## src/rtl/queue_pkg.sv

```systemverilog
// Shared defaults and the occupancy state encoding for the queue controller.
package queue_pkg;

    localparam int DEPTH_DEF = 16;
    localparam int DW_DEF    = 16;
    localparam int AW_DEF    = 4;

    typedef enum logic [1:0] {
        EMPTY  = 2'b00,
        ACTIVE = 2'b01,
        FULL   = 2'b10
    } q_state_t;

endpackage

```

## src/rtl/queue_ptr.sv

```systemverilog
// Head/tail/count bookkeeping for the queue; storage itself lives outside.
// count_nxt exposes the next-edge occupancy so the parent can track state.
module queue_ptr
    import queue_pkg::*;
#(
    parameter int DEPTH = DEPTH_DEF,
    parameter int AW    = AW_DEF
) (
    input  logic          clk,
    input  logic          rstn,
    input  logic          enq,
    input  logic          deq,
    input  logic          flush,
    output logic [AW-1:0] head,
    output logic [AW-1:0] tail,
    output logic [AW:0]   count,
    output logic [AW:0]   count_nxt
);

    logic [AW-1:0] head_q, head_d;
    logic [AW-1:0] tail_q, tail_d;
    logic [AW:0]   count_q, count_d;

    // Pointers wrap naturally because DEPTH is a power of two.
    always_comb begin
        head_d  = head_q;
        tail_d  = tail_q;
        count_d = count_q;
        if (flush) begin
            head_d  = '0;
            tail_d  = '0;
            count_d = '0;
        end else begin
            if (enq) tail_d = tail_q + AW'(1);
            if (deq) head_d = head_q + AW'(1);
            if (enq && !deq)      count_d = count_q + (AW+1)'(1);
            else if (!enq && deq) count_d = count_q - (AW+1)'(1);
        end
    end

    always_ff @(posedge clk) begin
        if (!rstn) begin
            head_q  <= '0;
            tail_q  <= '0;
            count_q <= '0;
        end else begin
            head_q  <= head_d;
            tail_q  <= tail_d;
            count_q <= count_d;
        end
    end

    assign head      = head_q;
    assign tail      = tail_q;
    assign count     = count_q;
    assign count_nxt = count_d;

endmodule

```

## src/rtl/queue_ctrl.sv

```systemverilog
// Queue controller over an external register file, with a registered output stage.
// Define QUEUE_CTRL_ERR_CNT_EN to add saturating overflow/underflow counters.
//
//   state  | meaning
//   EMPTY  | count == 0, nothing to load into the output stage
//   ACTIVE | 0 < count < DEPTH
//   FULL   | count == DEPTH, enqueue blocked
module queue_ctrl
    import queue_pkg::*;
#(
    parameter int DEPTH = DEPTH_DEF,
    parameter int DW    = DW_DEF,
    parameter int AW    = AW_DEF
) (
    input  logic          clk,
    input  logic          rstn,
    input  logic          flush,
    input  logic          in_valid,
    output logic          in_ready,
    input  logic [DW-1:0] in_data,
    output logic          out_valid,
    input  logic          out_ready,
    output logic [DW-1:0] out_data,
    output logic          rf_we,
    output logic [AW-1:0] rf_wa,
    output logic [DW-1:0] rf_wd,
    output logic [AW-1:0] rf_ra0,
    input  logic [DW-1:0] rf_rd0,
    output logic [AW:0]   count,
    output logic          full,
    output logic          empty
`ifdef QUEUE_CTRL_ERR_CNT_EN
    ,
    output logic [7:0]    ovf_cnt,
    output logic [7:0]    udf_cnt
`endif
);

    localparam logic [AW:0] DEPTH_C = (AW+1)'(DEPTH);

    q_state_t      state_q, state_d;
    logic          out_valid_q, out_valid_d;
    logic [DW-1:0] out_data_q, out_data_d;
    logic [AW-1:0] head, tail;
    logic [AW:0]   count_nxt;
    logic          enq, load;

    // full/empty come from the state register, which mirrors the registered count.
    assign full     = (state_q == FULL);
    assign empty    = (state_q == EMPTY);
    assign in_ready = !full;

    assign enq  = rstn && !flush && in_valid && in_ready;
    assign load = !flush && (!out_valid_q || out_ready) && !empty;

    queue_ptr #(
        .DEPTH (DEPTH),
        .AW    (AW)
    ) u_ptr (
        .clk       (clk),
        .rstn      (rstn),
        .enq       (enq),
        .deq       (load),
        .flush     (flush),
        .head      (head),
        .tail      (tail),
        .count     (count),
        .count_nxt (count_nxt)
    );

    assign rf_we  = enq;
    assign rf_wa  = tail;
    assign rf_wd  = in_data;
    assign rf_ra0 = head;

    always_comb begin
        state_d = ACTIVE;
        if (count_nxt == '0)          state_d = EMPTY;
        else if (count_nxt == DEPTH_C) state_d = FULL;
    end

    always_comb begin
        out_valid_d = out_valid_q;
        out_data_d  = out_data_q;
        if (flush) begin
            out_valid_d = 1'b0;
        end else if (load) begin
            out_valid_d = 1'b1;
            out_data_d  = rf_rd0;
        end else if (out_valid_q && out_ready) begin
            out_valid_d = 1'b0;
        end
    end

    always_ff @(posedge clk) begin
        if (!rstn) begin
            state_q     <= EMPTY;
            out_valid_q <= 1'b0;
            out_data_q  <= '0;
        end else begin
            state_q     <= state_d;
            out_valid_q <= out_valid_d;
            out_data_q  <= out_data_d;
        end
    end

    assign out_valid = out_valid_q;
    assign out_data  = out_data_q;

`ifdef QUEUE_CTRL_ERR_CNT_EN
    logic [7:0] ovf_cnt_q, ovf_cnt_d;
    logic [7:0] udf_cnt_q, udf_cnt_d;

    always_comb begin
        ovf_cnt_d = ovf_cnt_q;
        udf_cnt_d = udf_cnt_q;
        if (flush) begin
            ovf_cnt_d = '0;
            udf_cnt_d = '0;
        end else begin
            if (in_valid && full && ovf_cnt_q != 8'hFF)
                ovf_cnt_d = ovf_cnt_q + 8'd1;
            if (out_ready && !out_valid_q && empty && udf_cnt_q != 8'hFF)
                udf_cnt_d = udf_cnt_q + 8'd1;
        end
    end

    always_ff @(posedge clk) begin
        if (!rstn) begin
            ovf_cnt_q <= '0;
            udf_cnt_q <= '0;
        end else begin
            ovf_cnt_q <= ovf_cnt_d;
            udf_cnt_q <= udf_cnt_d;
        end
    end

    assign ovf_cnt = ovf_cnt_q;
    assign udf_cnt = udf_cnt_q;
`endif

endmodule

```

## config.mk

```make
export PLATFORM = ihp-sg13g2
export DESIGN_NAME = queue_ctrl
export DESIGN_NICKNAME = d
export VERILOG_FILES = /design/src/rtl/queue_pkg.sv /design/src/rtl/queue_ptr.sv /design/src/rtl/queue_ctrl.sv
export SDC_FILE = /design/constraint.sdc
export NUM_CORES = 1
export LEC_CHECK = 0
export BUFFER_PORTS_ARGS = -buffer_cell sg13g2_buf_2
export CAP_MARGIN = 20
export CORE_MARGIN = 25
export CORE_UTILIZATION = 53
export DETAILED_ROUTE_END_ITERATION = 6
export MAX_ROUTING_LAYER = Metal4
export PLACE_DENSITY = 0.95
export RECOVER_POWER = 50
export SETUP_SLACK_MARGIN = 0.02
export SLEW_MARGIN = 20
export SYNTH_ARGS = -nofsm -noshare
export SYNTH_HDL_FRONTEND = slang
export SYNTH_HIERARCHICAL = 1
export SYNTH_SLANG_ARGS = --single-unit
```

## constraint.sdc

```tcl
create_clock -name clk -period 3.1 [get_ports clk]
set_input_delay 0.155 -clock clk [delete_from_list [all_inputs] [get_ports clk]]
set_output_delay 0.155 -clock clk [all_outputs]
set_load 0.02 [all_outputs]
```

==> results.toml, run 1 <==
[logic_synthesis]
synth_compound_gate_area_share_pct = 1.38
postSynthRegisterBits = 32
synth_cell_type_count = 30
synthXorXnorAreaFrac_pct = 4.87
netlist_instances = 183
post-synth-top-area-fraction_pct = 47.8
synth_seq_area_share_pct = 47.8
ys_top_cells_by_area = "sg13g2_dfrbpq_1 (48%), sg13g2_and2_1 (11%), sg13g2_mux2_1 (8.3%)"
post_synth.cell_area_avg_um2 = 17.9
dominantRegCellSynth = "sg13g2_dfrbpq_1"
post_synth_mux_area_share_pct = 12.6
post_synth_and_or_nand_nor_area_fraction_pct = 23.8
synth_comb_area_leader = "simple AND/OR/NAND/NOR gates"
yosys_warning_count = 4
syn-cell-area_um2 = 3280
synth_top_cell_by_area = "sg13g2_dfrbpq_1"

[routing]
avgViaCountPerCell = 4.86
first_iter_violations = 25
post_detailed_route_drc_marker_count = 0
wl_metal3_mm = 2.77
metal4_length_um = 73
wl_mm = 5.94
routed_length_on_metal2_mm = 3.11
ant_nets = 0
via_count = 1279
dr.pass1.iters = 4
wl_per_cell_um = 22.6

[die]
fp.dieW_um = 129
tap-cell-count = 0
fp.dieArea_um2 = 16500
initial_core_utilization_pct = 55.7
core_area_um2 = 5880
io_pins = 87
dieHeight_um = 129
floorplan.rows = 20

[clock_network]
clock-sinks = 32
clock_tree.htree_level_count = 3
ctsHoldBuffers = 0
cts.reportedPaths.clkPinSlew_ns = 0.04
clock_tree_root_buffer_cell = "sg13g2_buf_4"
clock_tree.buffer_depth = 2
cts_tree = "done"
post-cts-setup-buffers = 0
postCtsResizedCells = 0
clk-insertion-delay-late_ns = 0.21
cts_inserted_buffers = 9

[setup_path]
crit_slowest_cell = "sg13g2_nor3_1"
cp_data_arrival_time_ns = 1.80
critical_path_start_type = "flop"
critPathMaxStageDelay_ns = 0.27
timing.critical_path.to_type = "flop"
crit_fanout = 7
crit_path_cell_trace = "nand2b_1 > inv_1 > nor3_1 > buf_1 > and2_2 > a22oi_1 > mux2_1 > nor4_1 > and3_1"
timing.setup.critical_path_class = "reg -> reg"
required_ns = 3.20

[timing]
fin_crit_sh_pct = 55.0
final.setup.worst_slack_ns = 1.39
grt_setup_unrepaired = "no"
skew_ns = 0.00245
timing.final.hold_violations = 0
post-route-min-period_ns = 1.71
holdWs_ns = 0.117
worst_slew_pin_slew_ns = 0.315
drv_fanout = 0
totalNegativeSetupSlack_ns = 0
setup_viol = 0
final_max_slew_viol_count = 0
slew_headroom_pct = 87.4
fmax_ghz = 0.586

[job]
drv_cap = 0

[power_and_ir_drop]
irDropWorstVdd_uv = 3280
pnr_total_power_uw = 864
cellPowerDensity_nw_per_um2 = 223
static_leakage_uw = 0.143

[global_route]
pin_count_of_the_biggest_net_entering_global_routing = 9
first_pass_grt_wire_length_mm = 9.20
grt_antenna_before_repair = 0
via_count_of_the_first_global_routing_pass = 1415
grt.total_usage_pct = 7.18
grt_remaining_overflow = 0

[place]
globalplace.congestion = 0.700
place_inst = 254
detailedPlacementHpwl_mm = 5.06
post-place-ws_ns = 1.37
buffer_ports.inserted = 54

[final_layout]
nNetsFinal = 302
insertedDiodeCount = 0
post_layout_nonfiller_instances = 263
area_growth_syn_to_layout_pct = 18.0
drive_above_1_share_pct = 20.5

[min_path]
hold_class = "in -> reg"

[status]
status = "finished, final reports clean"
worst max-delay path: cells and delay by family, from the launching register on:
family	cells	cell delay, ns
flops	1	0.19
mux	1	0.15
buf+inv	2	0.27
compound gates	1	0.11
simple gates	5	0.87
synthesized netlist by cell type, drive strengths merged, types with 2 or more instances:
| master | count |
|---|---|
| a22oi | 2 |
| and2 | 40 |
| buf | 25 |
| dfrbpq | 32 |
| inv | 2 |
| mux2 | 22 |
| nand2 | 2 |
| nand2b | 4 |
| nand3 | 2 |
| nand4 | 2 |
| nor2 | 19 |
| nor2b | 9 |
| nor3 | 4 |
| tiehi | 2 |
| xnor2 | 3 |
| xor2 | 8 |
flip-flops by register name, summed over array words and instances, names as in the netlist:
register	count
out_data	16
u_ptr/count	5
u_ptr/head	4
u_ptr/tail	4
state_q	2
out_valid	1
final timing paths:
kind / startpoint / endpoint / slack, ns / depth (start not counted)
min reg2reg: u_ptr/head[3]$_SDFFE_PP0P_ / u_ptr/head[3]$_SDFFE_PP0P_ / 0.33 / 2
max reg2reg: state_q[0]$_SDFF_PP0_ / state_q[1]$_SDFF_PP0_ / 1.39 / 9
max: state_q[0]$_SDFF_PP0_ / state_q[1]$_SDFF_PP0_ / 1.39 / 9
min: rstn / out_valid$_SDFFE_PP0P_ / 0.12 / 3
report_power, final:
group / internal, µW / switching [µW] / total, µW
sequential: 577 / 5.60 / 582
combinational: 41.5 / 45.1 / 86.6
clock: 106 / 89.1 / 195
through the flow:
| stage | utilization, % | instance area (µm²) |
|---|---|---|
| final | 65.8 | 3870 |
| after global routing | 65.8 | 3870 |
| after CTS | 66.6 | 3910 |
| after detailed placement | 64.4 | 3780 |
| after global placement | 64.4 | 3780 |
| after floorplan | - | 3490 |
cells in the final DEF, fill, tap and decap left out:
cell and n:
sg13g2_nand2b_2 1, sg13g2_nand3_1 2, sg13g2_dfrbpq_1 32, sg13g2_nor2b_2 2
sg13g2_nor2_2 2, sg13g2_nand3b_1 1, sg13g2_nand2_1 2, sg13g2_nor2_1 17
sg13g2_tiehi 32, sg13g2_xor2_1 8, sg13g2_a21oi_2 1, sg13g2_buf_2 30
sg13g2_xnor2_1 3, sg13g2_nor2b_1 7, sg13g2_buf_1 36, sg13g2_buf_4 9
sg13g2_nand4_1 2, sg13g2_nor3_1 3, sg13g2_a22oi_1 2, sg13g2_o21ai_1 1
sg13g2_nand2b_1 3, sg13g2_and2_1 39, sg13g2_nor4_1 1, sg13g2_and2_2 1
sg13g2_and3_1 1, sg13g2_nor3_2 1, sg13g2_mux2_2 7, sg13g2_mux2_1 15
sg13g2_inv_1 2
routing by layer:
metal	track usage [%]	vias up	part of all wire, %
Metal5	-	-	0
Metal2	12.2	538	52
Metal1	-	726	-
Metal4	0	0	1.2
Metal3	8.82	15	47
layout make-up:
class | instances | area [µm²]
inverter | 2 | 10.9
tie | 32 | 232
clock buffer | 9 | 131
sequential | 32 | 1570
timing repair buffer | 66 | 533
multi-input combinational | 122 | 1390
fill | 315 | 2010
logic make-up (layout without fill, tap and decap cells):
kind of cell           count (synthesis)  after routing
buffers and inverters                 27             77
multiplexers                          22             22
AND/OR/NAND/NOR                       85             85
AO/OA/AOI/OAI                          4              4
flip-flops                            32             32
other                                  2             32
XOR/XNOR                              11             11
Note: power is estimated with default switching activity, not from simulation.
==> run 2, diff against run 1 <==
--- a/config.mk
+++ b/config.mk
@@ -8,10 +8,10 @@
 export BUFFER_PORTS_ARGS = -buffer_cell sg13g2_buf_2
 export CAP_MARGIN = 20
 export CORE_MARGIN = 25
-export CORE_UTILIZATION = 53
+export CORE_UTILIZATION = 49
 export DETAILED_ROUTE_END_ITERATION = 6
 export MAX_ROUTING_LAYER = Metal4
-export PLACE_DENSITY = 0.95
+export PLACE_DENSITY = 0.92
 export RECOVER_POWER = 50
 export SETUP_SLACK_MARGIN = 0.02
 export SLEW_MARGIN = 20
==> constraint.sdc (replaced) <==
create_clock -name clk -period 1.77 [get_ports clk]
set_input_delay 0.0885 -clock clk [delete_from_list [all_inputs] [get_ports clk]]
set_output_delay 0.0885 -clock clk [all_outputs]
set_load 0.02 [all_outputs]
==> results.toml, run 2 (synthesized netlist as in run 1, its figures left out) <==
[power_and_ir_drop]
clock_power_share_pct = 22.9
p_sw_uw = 250
combinationalPowerShare_pct = 10.0
static_leakage_uw = 0.179
cell_internal_pwr_uw = 1270
seqPwrFrac_pct = 67.2
cellPowerDensity_nw_per_um2 = 393
switching_share_pct = 16.5
irDropWorstVdd_uv = 17300

[final_layout]
final_common_cell = "sg13g2_and2_1"
finalCoreUtilization_pct = 60.0
total_non_filler_cell_area_in_the_finished_layout_um2 = 3870
layout_common_cells = "sg13g2_and2_1 (39), sg13g2_buf_1 (35), sg13g2_dfrbpq_1 (32), sg13g2_tiehi (32), sg13g2_buf_2 (30)"
nNetsFinal = 301
area_growth_syn_to_layout_pct = 18.0
drive_above_1_share_pct = 21.0
insertedDiodeCount = 0
largest_register_ff_count = 16

[routing]
metal4_length_um = 143
avgViaCountPerCell = 5.13
ant_nets = 0
wl_metal3_mm = 2.70
post_detailed_route_drc_marker_count = 0
via_count = 1343
wl_mm = 6.15
routed_length_on_metal2_mm = 3.30
dr.pass1.iters = 4
first_iter_violations = 83
wl_per_cell_um = 23.5

[die]
tap-cell-count = 0
initial_core_utilization_pct = 50.9
fp.dieW_um = 132
floorplan.rows = 21
core_area_um2 = 6440
dieHeight_um = 132
io_pins = 87
fp.dieArea_um2 = 17400

[global_route]
via_count_of_the_first_global_routing_pass = 1413
grt_antenna_before_repair = 0
grt.total_usage_pct = 6.96
use_metal2_pct = 12.7
pin_count_of_the_biggest_net_entering_global_routing = 9
grt.busiest_layer = "Metal2"
grt_util_metal4_pct = 0.0263
grt_remaining_overflow = 0
metal3_usage_pct = 7.85
first_pass_grt_wire_length_mm = 9.46

[clock_network]
clock-sinks = 32
clock_tree.htree_level_count = 3
cts_tree = "done"
clock_tree.buffer_depth = 2
clock_tree_root_buffer_cell = "sg13g2_buf_4"
ctsHoldBuffers = 0
post-cts-setup-buffers = 0
postCtsResizedCells = 0
clk-insertion-delay-late_ns = 0.22
cts.reportedPaths.clkPinSlew_ns = 0.04
cts_inserted_buffers = 9

[timing]
setup_viol = 0
grt_setup_unrepaired = "no"
skew_ns = 0.00396
post-route-min-period_ns = 1.56
worst_slew_pin_slew_ns = 0.281
fmax_ghz = 0.643
drv_fanout = 0
totalNegativeSetupSlack_ns = 0
final_max_slew_viol_count = 0
fin_crit_sh_pct = 87.9
slew_headroom_pct = 88.8
timing.final.hold_violations = 0

[setup_path]
cp_data_arrival_time_ns = 1.65
critPathMaxStageDelay_ns = 0.25
critPathBufInv = 1
critical_path_start_type = "flop"
cp_top_family = "simple AND/OR/NAND/NOR gates"
timing.critical_path.to_type = "flop"
timing.setup.critical_path_class = "reg -> reg"
crit_slowest_cell = "sg13g2_nor3_2"
required_ns = 1.86
crit_fanout = 8
crit_path_cell_trace = "nand2b_1 > inv_1 > nor3_2 > and2_2 > a22oi_1 > mux2_1 > nor4_1 > and3_1"

[min_path]
hold_class = "in -> reg"

[place]
detailedPlacementHpwl_mm = 5.01
buffer_ports.inserted = 54
globalplace.congestion = 0.664
post_dp_cell_area_um2 = 3780

[status]
status = "finished, final reports clean"

[job]
drv_cap = 0
run 2: cell types whose count changed in the layout (fill, tap and decap cells not counted), sizes merged:
| cell | delta |
|---|---|
| buf | -1 |
run 2: metrics by stage:
stage	setup WS (ns)	cells	hold WS, ns	total power, µW
floorplan	0.107	213	0.175	1160
detailed placement	0.239	253	0.177	1190
global placement	0.366	253	0.177	1180
finish	0.214	262	0.0708	1520
CTS	0.213	262	0.0650	1530
global route	0.0812	262	0.0613	1580
run 2: path summary, 6_finish.rpt:
check / start / end / slack (ns) / depth (start not counted)
setup / recovery: state_q[0]$_SDFF_PP0_ / state_q[1]$_SDFF_PP0_ / 0.21 / 8
hold / removal: rstn / state_q[0]$_SDFF_PP0_ / 0.07 / 2
setup reg to reg: state_q[0]$_SDFF_PP0_ / state_q[1]$_SDFF_PP0_ / 0.21 / 8
hold reg to reg: u_ptr/tail[3]$_SDFFE_PP0P_ / u_ptr/tail[3]$_SDFFE_PP0P_ / 0.35 / 2
run 2: cell type report:
cell class	count	area [µm²]
tie cells	32	232
inverters	2	10.9
multi-input cells	122	1400
clock buffers	9	131
fillers	354	2570
repair buffers	65	526
flip-flops and latches	32	1570
run 2: metal layers:
layer | vias to the layer above | part of all wire, %
Metal1 | 723 | -
Metal2 | 594 | 54
Metal3 | 26 | 44
Metal4 | 0 | 2.3
Metal5 | - | 0
run 2: power by group through the flow:
stage / Combinational (µW) / Sequential [µW] / Clock [µW]
after floorplan: 124 / 1040 / 0
after global placement: 152 / 1030 / 0
after detailed placement: 155 / 1030 / 0
after CTS: 156 / 1020 / 358
after global routing: 167 / 1020 / 390
final: 151 / 1020 / 347
==> run 3, diff against run 2 <==
--- a/config.mk
+++ b/config.mk
@@ -8,10 +8,10 @@
 export BUFFER_PORTS_ARGS = -buffer_cell sg13g2_buf_2
 export CAP_MARGIN = 20
 export CORE_MARGIN = 25
-export CORE_UTILIZATION = 49
+export CORE_UTILIZATION = 44
 export DETAILED_ROUTE_END_ITERATION = 6
 export MAX_ROUTING_LAYER = Metal4
-export PLACE_DENSITY = 0.92
+export PLACE_DENSITY = 0.88
 export RECOVER_POWER = 50
 export SETUP_SLACK_MARGIN = 0.02
 export SLEW_MARGIN = 20
==> constraint.sdc (replaced) <==
create_clock -name clk -period 1.3 [get_ports clk]
set_input_delay 0.065 -clock clk [delete_from_list [all_inputs] [get_ports clk]]
set_output_delay 0.065 -clock clk [all_outputs]
set_load 0.02 [all_outputs]
==> results.toml, run 3 (synthesized netlist as in run 1, its figures left out) <==
[final_layout]
total_non_filler_cell_area_in_the_finished_layout_um2 = 4120
insertedDiodeCount = 0
drive_above_1_share_pct = 29.5
final_common_cell = "sg13g2_buf_2"
layout_common_cells = "sg13g2_buf_2 (55), sg13g2_and2_1 (39), sg13g2_buf_1 (36)"
nNetsFinal = 320
largest_register_ff_count = 16
number_of_filler_cells_placed_in_the_layout = 404
area_growth_syn_to_layout_pct = 25.7
post_layout_nonfiller_instances = 288

[setup_path]
critPathBufInv = 2
cp_num_cells = 9
ff2ff_setup_slack_ns = -0.08
required_ns = 1.41
timing.rr.start = "state_q[0]$_SDFF_PP0_"
timing.setup.critical_path_class = "reg -> reg"
timing.critical_path.from = "state_q[0]$_SDFF_PP0_"
critPathMaxStageDelay_ns = 0.21
critical_path_start_type = "flop"
crit_slowest_cell = "sg13g2_mux2_1"
worstReg2RegEnd = "state_q[1]$_SDFF_PP0_"
crit_path_cell_trace = "nand2b_1 > inv_2 > nor3_2 > buf_2 > nor2_2 > a22oi_1 > mux2_1 > nor4_2 > and3_1"
cp_top_family = "simple AND/OR/NAND/NOR gates"
worst_r2r_path_depth = 9
crit_path_end = "state_q[1]$_SDFF_PP0_"
timing.critical_path.to_type = "flop"
crit_fanout = 4
cp_data_arrival_time_ns = 1.48

[die]
dieHeight_um = 136
fp.dieArea_um2 = 18600
initial_core_utilization_pct = 46.1
core_area_um2 = 7110
io_pins = 87
tap-cell-count = 0
fp.dieW_um = 136
floorplan.rows = 22

[place]
globalplace.congestion = 0.631
detailedPlacementHpwl_mm = 5.05
post_dp_cell_area_um2 = 3880
post-place-ws_ns = -0.0104
place_inst = 264
buffer_ports.inserted = 54

[routing]
post_detailed_route_drc_marker_count = 0
via_count = 1363
ant_nets = 0
first_iter_violations = 59
avgViaCountPerCell = 4.73
wl_mm = 6.38
wl_per_cell_um = 22.2
dr.pass1.iters = 4

[power_and_ir_drop]
irDropWorstVdd_uv = 2640
pnr_total_power_uw = 2180
static_leakage_uw = 0.206
cellPowerDensity_nw_per_um2 = 529

[global_route]
grt_remaining_overflow = 0
first_pass_grt_wire_length_mm = 9.27
grt.total_usage_pct = 6.47
metal3_usage_pct = 7.61
use_metal2_pct = 11.5
pin_count_of_the_biggest_net_entering_global_routing = 9
grt_antenna_before_repair = 0
via_count_of_the_first_global_routing_pass = 1429
grt_util_metal4_pct = 0
grt.busiest_layer = "Metal2"

[timing]
fin_crit_sh_pct = 106
post-route-min-period_ns = 1.38
grt_setup_unrepaired = "yes"
timing.final.hold_violations = 0
drv_fanout = 0
slew_headroom_pct = 90.7
holdWs_ns = 0.0487
skew_ns = 0.00293
worst_slew_pin_slew_ns = 0.234
fmax_ghz = 0.727
setup_viol = 2
final.setup.worst_slack_ns = -0.0755
final_max_slew_viol_count = 0

[status]
violations = "setup timing"
status = "complete, but fails checks"

[clock_network]
cts_tree = "done"
clock_tree.buffer_depth = 2
clock_tree.htree_level_count = 3
clock_tree_root_buffer_cell = "sg13g2_buf_4"
cts_inserted_buffers = 9
clk-insertion-delay-late_ns = 0.22
cts.reportedPaths.clkPinSlew_ns = 0.04
clock-sinks = 32

[job]
drv_cap = 0

[min_path]
hold_class = "in -> reg"
==> run 3: routing by layer <==
metal	vias to the layer above	wire length [µm]
Metal5	-	0
Metal4	0	29
Metal3	12	2870
Metal2	581	3480
Metal1	770	-
==> run 3: area by class of cell <==
cell class	instances	area (µm²)	area share, %
flip-flops and latches	32	1570	38.1
multi-input cells	122	1410	34.3
repair buffers	84	709	17.2
tie cells	32	232	5.64
clock buffers	16	181	4.40
inverters	2	12.7	0.308
==> run 3: worst register-to-register path: cells and delay by family, from the launching register on <==
kind | cells | stage delay [ns]
simple gates | 5 | 0.57
buf+inv | 2 | 0.16
flops | 1 | 0.19
mux | 1 | 0.21
compound gates | 1 | 0.13
==> run 3: worst min-delay path by stage <==
| stage | from | depth (start not counted) | to | slack [ns] |
|---|---|---|---|---|
| 2_1_floorplan | rstn | 1 | u_ptr/count[0]$_SDFF_PN0_ | 0.15 |
| 3_3_place_gp | in_data[11] | 0 | rf_wd[11] | 0.13 |
| 3_5_place_dp | in_data[11] | 0 | rf_wd[11] | 0.13 |
| 4_1_cts | rstn | 3 | out_valid$_SDFFE_PP0P_ | 0.04 |
| 5_1_grt | out_ready | 4 | out_valid$_SDFFE_PP0P_ | 0.04 |
| 6_report | out_ready | 4 | out_valid$_SDFFE_PP0P_ | 0.05 |
==> run 3: report_power, final <==
| group | internal [µW] | switching [µW] |
|---|---|---|
| clock | 313 | 248 |
| sequential | 1380 | 14.2 |
| combinational | 115 | 113 |
==> run 3: stage by stage <==
stage	util, %	setup TNS (ns)
detailed placement	54.6	-0.0104
floorplan	-	-0.652
global route	58.0	-0.274
finish	58.0	-0.102
global placement	54.6	0
CTS	58.0	0
==> run 3: timing repair <==
action / 4_1_cts / 5_1_grt
pin swaps: 3 / 5
endpoints found under the setup margin: 7 / 9
setup buffers: 8 / 2
hold buffers: 0 / 0
resized for setup: 1 / 4
